==> src/rtl/vga_pkg.sv <==
// Shared VGA timing constants, pattern index width and scene-sequencer state type.
// Also holds the wrap-around pattern stepping helper.
package vga_pkg;

  localparam int H_TOTAL   = 800;
  localparam int V_ACTIVE  = 480;
  localparam int V_TOTAL   = 525;
  localparam int PATTERN_W = 3;

  localparam logic [9:0] COMMIT_ROW = 10'(V_ACTIVE);
  localparam logic [9:0] LAST_ROW   = 10'(V_TOTAL - 1);
  localparam logic [9:0] LAST_COL   = 10'(H_TOTAL - 1);

  typedef enum logic [1:0] {
    ST_ACTIVE   = 2'd0,
    ST_UPDATE   = 2'd1,
    ST_WAIT_TOP = 2'd2
  } state_t;

  // Step a pattern index up or down, wrapping within 0..count-1.
  function automatic logic [PATTERN_W-1:0] step_pattern(
    input logic [PATTERN_W-1:0] cur,
    input logic                 up,
    input int unsigned          count
  );
    logic [PATTERN_W-1:0] last;
    last = PATTERN_W'(count - 1);
    if (up) begin
      step_pattern = (cur == last) ? {PATTERN_W{1'b0}} : cur + 1'b1;
    end else begin
      step_pattern = (cur == {PATTERN_W{1'b0}}) ? last : cur - 1'b1;
    end
  endfunction

endpackage

==> src/rtl/btn_debounce.sv <==
// Two-flop synchroniser plus stability counter for one raw button.
// Emits a one-cycle press pulse when the accepted level rises.
module btn_debounce #(
  parameter int DEBOUNCE_CYCLES = 250000
) (
  input  logic clk,
  input  logic rst,
  input  logic btn,
  output logic press
);

  localparam int CW = (DEBOUNCE_CYCLES > 1) ? $clog2(DEBOUNCE_CYCLES) : 1;
  localparam logic [CW-1:0] CNT_LAST = CW'(DEBOUNCE_CYCLES - 1);

  logic          sync1;
  logic          sync2;
  logic          level;
  logic [CW-1:0] cnt;

  // Any cycle where the synchronised input matches the accepted level restarts the count.
  always_ff @(posedge clk or posedge rst) begin
    if (rst) begin
      sync1 <= 1'b0;
      sync2 <= 1'b0;
      level <= 1'b0;
      cnt   <= {CW{1'b0}};
      press <= 1'b0;
    end else begin
      sync1 <= btn;
      sync2 <= sync1;
      press <= 1'b0;
      if (sync2 == level) begin
        cnt <= {CW{1'b0}};
      end else if (cnt == CNT_LAST) begin
        cnt   <= {CW{1'b0}};
        level <= sync2;
        press <= sync2;
      end else begin
        cnt <= cnt + 1'b1;
      end
    end
  end

endmodule

==> src/rtl/scene_sequencer.sv <==
// Frame-synchronous pattern selector: commits button/auto changes at vblank start
// and runs a per-frame update handshake with overrun detection.
module scene_sequencer
  import vga_pkg::*;
#(
  parameter int NUM_PATTERNS    = 6,
  parameter int DEBOUNCE_CYCLES = 250000,
  parameter int AUTO_FRAMES     = 120
) (
  input  logic                 pixel_clk,
  input  logic                 rst,
  input  logic [9:0]           row,
  input  logic [9:0]           column,
  input  logic                 btn_next,
  input  logic                 btn_prev,
  input  logic                 auto_en,
  input  logic                 update_ack,
  output logic [PATTERN_W-1:0] pattern_sel,
  output logic [15:0]          frame_count,
  output logic                 vblank_start,
  output logic                 update_req,
  output logic                 overrun
);

  localparam int AW = (AUTO_FRAMES > 1) ? $clog2(AUTO_FRAMES) : 1;
  localparam logic [AW-1:0] AUTO_LAST = AW'(AUTO_FRAMES - 1);

  state_t               state;
  logic                 press_next;
  logic                 press_prev;
  logic                 pend_next;
  logic                 pend_prev;
  logic [AW-1:0]        auto_cnt;
  logic                 commit;
  logic                 frame_end;
  logic                 auto_step;
  logic [PATTERN_W-1:0] next_sel;

  btn_debounce #(.DEBOUNCE_CYCLES(DEBOUNCE_CYCLES)) u_db_next (
    .clk(pixel_clk), .rst(rst), .btn(btn_next), .press(press_next)
  );

  btn_debounce #(.DEBOUNCE_CYCLES(DEBOUNCE_CYCLES)) u_db_prev (
    .clk(pixel_clk), .rst(rst), .btn(btn_prev), .press(press_prev)
  );

  // Commit/frame-end decode and the pattern that would be chosen at this commit.
  always_comb begin
    commit    = (state == ST_ACTIVE) && (row == COMMIT_ROW) && (column == 10'd0);
    frame_end = (row == LAST_ROW) && (column == LAST_COL);
    auto_step = auto_en && !pend_next && !pend_prev && (auto_cnt == AUTO_LAST);
    if (pend_next && !pend_prev) begin
      next_sel = step_pattern(pattern_sel, 1'b1, NUM_PATTERNS);
    end else if (pend_prev && !pend_next) begin
      next_sel = step_pattern(pattern_sel, 1'b0, NUM_PATTERNS);
    end else if (auto_step) begin
      next_sel = step_pattern(pattern_sel, 1'b1, NUM_PATTERNS);
    end else begin
      next_sel = pattern_sel;
    end
  end

  // Sequencer FSM with registered outputs; presses seen in the commit cycle carry over.
  always_ff @(posedge pixel_clk or posedge rst) begin
    if (rst) begin
      state        <= ST_ACTIVE;
      pattern_sel  <= {PATTERN_W{1'b0}};
      frame_count  <= 16'd0;
      vblank_start <= 1'b0;
      update_req   <= 1'b0;
      overrun      <= 1'b0;
      pend_next    <= 1'b0;
      pend_prev    <= 1'b0;
      auto_cnt     <= {AW{1'b0}};
    end else begin
      vblank_start <= 1'b0;
      if (commit) begin
        pend_next <= press_next;
        pend_prev <= press_prev;
      end else begin
        pend_next <= pend_next | press_next;
        pend_prev <= pend_prev | press_prev;
      end

      // The auto counter wraps at AUTO_FRAMES so a cancelled step cannot skip past it.
      if (!auto_en) begin
        auto_cnt <= {AW{1'b0}};
      end else if (commit) begin
        if ((next_sel != pattern_sel) || (auto_cnt == AUTO_LAST)) begin
          auto_cnt <= {AW{1'b0}};
        end else begin
          auto_cnt <= auto_cnt + 1'b1;
        end
      end else begin
        auto_cnt <= auto_cnt;
      end

      case (state)
        ST_ACTIVE: begin
          if (commit) begin
            vblank_start <= 1'b1;
            frame_count  <= frame_count + 16'd1;
            pattern_sel  <= next_sel;
            update_req   <= 1'b1;
            state        <= ST_UPDATE;
          end
        end
        ST_UPDATE: begin
          if (update_ack) begin
            update_req <= 1'b0;
            state      <= ST_WAIT_TOP;
          end else if (frame_end) begin
            update_req <= 1'b0;
            overrun    <= 1'b1;
            state      <= ST_ACTIVE;
          end
        end
        ST_WAIT_TOP: begin
          if ((row == 10'd0) && (column == 10'd0)) begin
            state <= ST_ACTIVE;
          end
        end
        default: begin
          update_req <= 1'b0;
          state      <= ST_ACTIVE;
        end
      endcase
    end
  end

endmodule

==> config.mk <==
export PLATFORM = asap7
export DESIGN_NAME = scene_sequencer
export DESIGN_NICKNAME = d
export VERILOG_FILES = /design/src/rtl/vga_pkg.sv /design/src/rtl/btn_debounce.sv /design/src/rtl/scene_sequencer.sv
export SDC_FILE = /design/constraint.sdc
export NUM_CORES = 1
export LEC_CHECK = 0
export BUFFER_PORTS_ARGS = -buffer_cell BUFx2_ASAP7_75t_R
export CORE_MARGIN = 0.75
export CORE_UTILIZATION = 59
export CORNER = WC
export CTS_CLUSTER_SIZE = 16
export DETAILED_ROUTE_END_ITERATION = 8
export GPL_ROUTABILITY_DRIVEN = 0
export PLACE_DENSITY = 0.84
export SYNTH_ARGS = -nofsm -noshare
export SYNTH_HDL_FRONTEND = slang
export SYNTH_SLANG_ARGS = --single-unit
export TNS_END_PERCENT = 5
==> constraint.sdc <==
# times in ps, capacitances in fF
create_clock -name pixel_clk -period 830 [get_ports pixel_clk]
set_input_delay 249 -clock pixel_clk [delete_from_list [all_inputs] [get_ports pixel_clk]]
set_output_delay 249 -clock pixel_clk [all_outputs]
set_load 0.5 [all_outputs]
==> qor.yml, run 1 <==
pwr:
  power_density_nw_per_um2: 1620
  ir_worst_vdd_uv: 806
  p_leak_nw: 664
placed_design:
  dp_slack_ps: 106
  port_buffers: 47
  place.detailed.hpwl_um: 700
clock_network:
  clock_latency_ps: 98
  cts_setup_buffers: 0
  clock_path_buffers: 2
  cts_root_buf: "BUFx2"
  clock-sinks: 77
  ctsHoldBuffers: 0
  cts_resized: 0
  cts_buffers: 9
  path_clk_slew_ps: 51
  htreeDepth: 3
  cts_tree: "done"
route:
  dr_wl_m3_um: 479
  wl_per_cell_um: 1.58
  drc_errors: 0
  wl_m2_um: 324
  routed_wl_um: 928
  vias_per_cell: 6.63
  maxUsedRoutingLayer: "M5"
  m4_length_um: 86
  num_vias: 3886
  initialDrtViolationCount: 108
  ant_nets: 0
  first_pass_iters: 4
sta:
  slew_viol_final: 0
  skew_ps: 11.1
  finalCriticalPeriod_ps: 622
  finalSetupTns_ps: 0
  slew_headroom: 0.256
  final_hold_viol_count: 0
  hold_ws_ps: 65.8
  fmax_mhz: 1610
  setup_ws_ps: 208
  rsz0062_at_grt: "no"
  worstMarginPinSlew_ps: 238
  setup_viol: 0
  fin_crit_sh: 0.750
setup_path:
  cp_slowest_cell: "OR4x1"
  arrival_ps: 689
  endpoint_kind: "register"
  slowest_delay_ps: 103
  cp_cell_sequence: "BUFx2 -> OR5x2 -> OR4x1 -> OR4x1 -> OR5x1 -> XNOR2x1"
  cp_num_buf_inv: 1
  crit_family: "simple AND/OR/NAND/NOR gates"
  crit_top_cell: "OR4x1"
  rrSetupSlack_ps: 288
  path_max_fanout: 8
  critPathKind: "input port to register"
  required_ps: 897
  worstSetupStartpointType: "input port"
floorplanning:
  io_pins: 48
  core_area_um2: 95.5
  row_count: 36
  start_util: 0.601
  die_x_um: 11.4
  die_height_um: 11.4
  dieArea_um2: 129
logic_synthesis:
  ys_types: 29
  synth_ff_type: "DFFASRHQNx1"
  netlist_top_cells_area: "DFFASRHQNx1 (51%), AND3x1 (5.2%), NAND2x1 (4.7%), XNOR2x2 (4.5%), INVx1 (4.0%)"
  synthCells: 382
  synth_seq_cells: 77
  synth_top_area_share: 0.508
  yosys_warnings: 1
  synth_top_cell_by_area: "DFFASRHQNx1"
  avgSynthCellArea_um2: 0.150
  ys_seq_area_frac: 0.508
  synth_area_um2: 57.4
  async_reset_ff_frac: 1.00
global_route:
  grt_pass1_wl_um: 1530
  grt_usage: 0.0919
  grt_max_degree: 54
  grt_pass1_vias: 3618
  gr-total-overflow: 0
layout:
  diodes: 0
  fill_cells: 475
  syn2layout_area_growth_pct: 16.8
  nNetsFinal: 535
  regArea_um2: 29.2
  layout-drive-gt1-share: 0.251
  multiInputGateArea_um2: 25.2
job:
  max-cap-violations: 0
outcome:
  status: "finished, final reports clean"
hold_path:
  hold_path_class: "register to register"
==> Yosys cell counts, types with 11 or more instances <==
cell	instances
NAND2x1	31
OAI21x1	11
AND3x1	34
OR4x1	16
DFFASRHQNx1	77
INVx1	53
AND2x2	18
XNOR2x2	16
OR2x2	11
OR3x1	24
NOR2x1	12
AO21x1	17
==> worst register-to-register path, delay by kind of cell, from the launching register on <==
kind                      cells  stage delay (ps)
DFF                           1              124
xor gates and xnor gates      1               58
and+or+nand+nor               4              333
==> cells by family after synthesis <==
| kind of cell | synth area share |
|---|---|
| and+or+nand+nor | 0.290 |
| DFF | 0.508 |
| buffers and inverters | 0.0530 |
| AOI/OAI and AO/OA | 0.0777 |
| xor gates and xnor gates | 0.0706 |
| other | 0.000761 |
==> state kept, by name (all words and copies together) (netlist names) <==
| name | flops |
|---|---|
| auto_cnt | 7 |
| frame_count | 16 |
| overrun | 1 |
| pattern_sel | 3 |
| pend_next | 1 |
| pend_prev | 1 |
| state | 2 |
| u_db_next.cnt | 18 |
| u_db_next.level | 1 |
| u_db_next.press | 1 |
| u_db_next.sync1 | 1 |
| u_db_next.sync2 | 1 |
| u_db_prev.cnt | 18 |
| u_db_prev.level | 1 |
| u_db_prev.press | 1 |
| u_db_prev.sync1 | 1 |
| u_db_prev.sync2 | 1 |
| update_req | 1 |
| vblank_start | 1 |
==> layout by cell type (no fill, tap or decap) <==
cell | Yosys | layout
AO22x1 | 2 | 2
INVx1 | 53 | 52
XOR2x2 | 6 | 6
AO21x1 | 17 | 17
XNOR2x1 | 3 | 3
INVx3 | 0 | 3
BUFx2 | 6 | 58
AO211x2 | 1 | 1
AND2x2 | 18 | 18
OR4x1 | 16 | 16
BUFx3 | 0 | 1
OR2x2 | 11 | 11
AND4x1 | 7 | 7
OR5x2 | 2 | 2
AND3x1 | 34 | 34
OR4x2 | 3 | 3
OR3x1 | 24 | 24
OR5x1 | 9 | 9
TIEHIx1 | 1 | 77
AND5x1 | 4 | 4
AO32x1 | 4 | 4
XNOR2x2 | 16 | 16
INVx4 | 0 | 1
NOR3x1 | 3 | 3
NOR2x1 | 12 | 12
NAND3x1 | 2 | 2
NAND2x1 | 31 | 31
DFFASRHQNx1 | 77 | 77
OA211x2 | 1 | 1
OAI21x1 | 11 | 11
BUFx8 | 0 | 2
OA21x2 | 6 | 6
==> path summary, 6_finish.rpt <==
kind	to	startpoint	cells past startpoint
min in group asynchronous	u_db_prev.cnt[6]	rst	2
worst max register to register	u_db_next.cnt[15]	u_db_next.cnt[3]	5
worst min register to register	u_db_next.sync2	u_db_next.sync1	1
worst min-delay path	u_db_next.sync2	u_db_next.sync1	1
worst max-delay path	frame_count[15]	row[9]	6
max in group asynchronous	pend_prev	rst	3
==> final cells by class <==
class | count | share of cell area
Clock buffer | 13 | 0.0172
Clock inverter | 3 | 0.00348
Inverter | 53 | 0.0350
Multi-Input combinational cell | 243 | 0.375
Sequential cell | 77 | 0.435
Tap cell | 72 | 0.0313
Tie cell | 77 | 0.0502
Timing Repair Buffer | 48 | 0.0524
==> through the flow <==
stage / instance area, um^2 / power [W] / util / std cells
2_1_floorplan: 60.8 / 0.0000613 / - / 458
3_3_place_gp: 65.7 / 0.0000640 / 0.688 / 570
3_5_place_dp: 65.7 / 0.0000641 / 0.688 / 570
4_1_cts: 67.1 / 0.000109 / 0.702 / 586
5_1_grt: 67.1 / 0.000112 / 0.702 / 586
6_report: 67.1 / 0.000109 / 0.702 / 586
==> where the power goes <==
group / total (W) / switching [W] / internal, W
Sequential: 0.0000526 / 0.000000882 / 0.0000516
Combinational: 0.00000983 / 0.00000620 / 0.00000313
Clock: 0.0000462 / 0.0000282 / 0.0000180
==> metal layers <==
metal / track usage / vias up
M7: 0 / -
M6: 0 / 0
M5: 0.0342 / 0
M4: 0.0195 / 56
M3: 0.191 / 257
M2: 0.207 / 2099
M1: - / 1474
Note: power is estimated with default switching activity, not from simulation.
==> inputs of run 2 (changes only) <==
- ABC_AREA: default -> 1
- CORE_UTILIZATION: 59 -> 60
- clock period: 830 -> 650 ps (I/O delays scaled with it)
==> qor.yml, run 2 <==
layout:
  layout-drive-gt1-share: 0.248
  reg.largest.list: "u_db_next.cnt x18, u_db_prev.cnt x18, frame_count x16"
  layout.cells.most_common_list: "DFFASRHQNx1 (77), TIEHIx1 (77), INVx1 (74)"
  final_util: 0.706
  layout.cells.non_filler: 718
  syn2layout_area_growth_pct: 14.8
  final_area_um2: 79.4
  nNetsFinal: 661
  diodes: 0
  fill_cells: 559
pwr:
  p_leak_nw: 816
  ir_worst_vdd_uv: 1820
  swShare: 0.319
  clkPwrFrac: 0.446
  p_seq_frac: 0.458
  p_sw_w: 0.0000500
  power_density_nw_per_um2: 1980
  comb_power_share: 0.096
  p_int_w: 0.000106
sta:
  finalCriticalPeriod_ps: 498
  slew_viol_final: 0
  finalSetupTns_ps: 0
  rsz0062_at_grt: "no"
  slew_headroom: 0.324
  fmax_mhz: 2010
  setup_ws_ps: 152
  worstMarginPinSlew_ps: 216
  skew_ps: 6.74
  fin_crit_sh: 0.766
  final_hold_viol_count: 0
  setup_viol: 0
route:
  initialDrtViolationCount: 113
  wl_per_cell_um: 1.54
  drc_errors: 0
  vias_per_cell: 6.47
  ant_nets: 0
  routed_wl_um: 1100
  first_pass_iters: 2
  num_vias: 4647
placed_design:
  dp_slack_ps: 105
  place.detailed.hpwl_um: 849
  placed_cell_area_um2: 77.8
  port_buffers: 47
  place_inst: 702
setup_path:
  arrival_ps: 303
  path_max_fanout: 4
  endpoint_kind: "primary output"
  ff2ff_path_depth: 7
  required_ps: 455
  critPathKind: "register to primary output"
  worstSetupStartpointType: "register"
  cp-startpoint: "frame_count[11]"
  r2r-start: "state[0]"
floorplanning:
  die_height_um: 12.2
  start_util: 0.614
  io_pins: 48
  row_count: 39
  dieArea_um2: 150
  core_area_um2: 113
  die_x_um: 12.2
hold_path:
  hold_path_class: "register to register"
  hold_depth: 1
  holdCritStartpoint: "u_db_prev.sync1"
global_route:
  gr-total-overflow: 0
  grt_usage: 0.0941
  grt_pass1_vias: 4368
  grt_pass1_wl_um: 1890
  grt_max_degree: 47
logic_synthesis:
  ys_top_cells_by_count: "DFFASRHQNx1 (77), INVx1 (75), NOR2x1 (65)"
  synth_seq_cells: 77
  ys_types: 33
  synth_top_area_share: 0.422
  synth_area_um2: 69.2
  avgSynthCellArea_um2: 0.137
  yosys_warnings: 1
  synthCells: 505
  post-synth-top-count-cell: "DFFASRHQNx1"
  synth_top_cell_by_area: "DFFASRHQNx1"
  ys_seq_area_frac: 0.422
  synth_ff_type: "DFFASRHQNx1"
  async_reset_ff_frac: 1.00
  netlist_top_cells_area: "DFFASRHQNx1 (42%), NOR2x1 (8.2%), NAND2x1 (6.4%), INVx1 (4.7%), AOI21x1 (4.2%)"
clock_network:
  cts_buffers: 9
  clock_path_buffers: 2
  ctsHoldBuffers: 0
  path_clk_slew_ps: 38
  cts_resized: 0
  clock_latency_ps: 93
  clock-sinks: 77
  cts_root_buf: "BUFx4"
  cts_setup_buffers: 0
  htreeDepth: 3
  cts_tree: "done"
outcome:
  status: "finished, final reports clean"
job:
  max-cap-violations: 0
[run 2: cell types whose count changed after synthesis, sizes merged, moves of 14 or more]
cell and change:
OR4 -15, INV +37, XOR2 +14, OR3 -14, XNOR2 -17, NOR2 +62
AOI21 +25, NAND2 +29
[run 2: layer usage]
layer,global-route usage,routed length [um],vias to the layer above
M7,0,0,-
M6,0,0,0
M5,0.0227,28,0
M4,0.0235,81,51
M3,0.201,588,220
M2,0.211,406,2597
M1,-,-,1779
[run 2: power by group through the flow]
stage / Combinational [W] / Sequential, W / Clock, W
final: 0.0000151 / 0.0000719 / 0.0000700
after global routing: 0.0000161 / 0.0000719 / 0.0000743
after CTS: 0.0000150 / 0.0000719 / 0.0000712
after detailed placement: 0.0000149 / 0.0000741 / 0
after global placement: 0.0000147 / 0.0000740 / 0
after floorplan: 0.0000112 / 0.0000739 / 0
[run 2: logic make-up (layout without fill, tap and decap cells)]
| group | count (synthesis) | in the layout | synth area share |
|---|---|---|---|
| other | 1 | 77 | 0.000632 |
| XOR/XNOR | 22 | 22 | 0.0514 |
| flip-flops | 77 | 77 | 0.422 |
| buffers and inverters | 96 | 155 | 0.0704 |
| AO/OA/AOI/OAI | 82 | 82 | 0.130 |
| AND/OR/NAND/NOR | 227 | 227 | 0.326 |
[run 2: final cells by class]
cell class              instances  area (um^2)  share of cell area
multi-input cells             331         35.1               0.442
well taps                      78         2.27              0.0286
repair buffers                 49         3.65              0.0459
tie cells                      77         3.37              0.0424
clock buffers                  11         1.30              0.0163
inverters                      90         4.20              0.0529
clock inverters                 5        0.394             0.00496
flip-flops and latches         77         29.2               0.367
[run 2: critical path, cell delays in order (launching register included)]
cell         delay (ps)
DFFASRHQNx1         121
INVx1                48
BUFx2                40
[run 2: metrics by stage]
stage	total power, W	hold slack (ps)
floorplan	0.0000851	67.2
global placement	0.0000887	67.7
detailed placement	0.0000890	68.4
CTS	0.000158	67.9
global route	0.000162	71.7
finish	0.000157	67.7
[run 2: final timing paths]
check,end,slack [ps]
min in group asynchronous,frame_count[9],149
worst max register to register,frame_count[5],196
max in group asynchronous,u_db_next.cnt[11],349
worst min register to register,u_db_prev.sync2,68
worst max-delay path,frame_count[11],152
worst min-delay path,u_db_prev.sync2,68
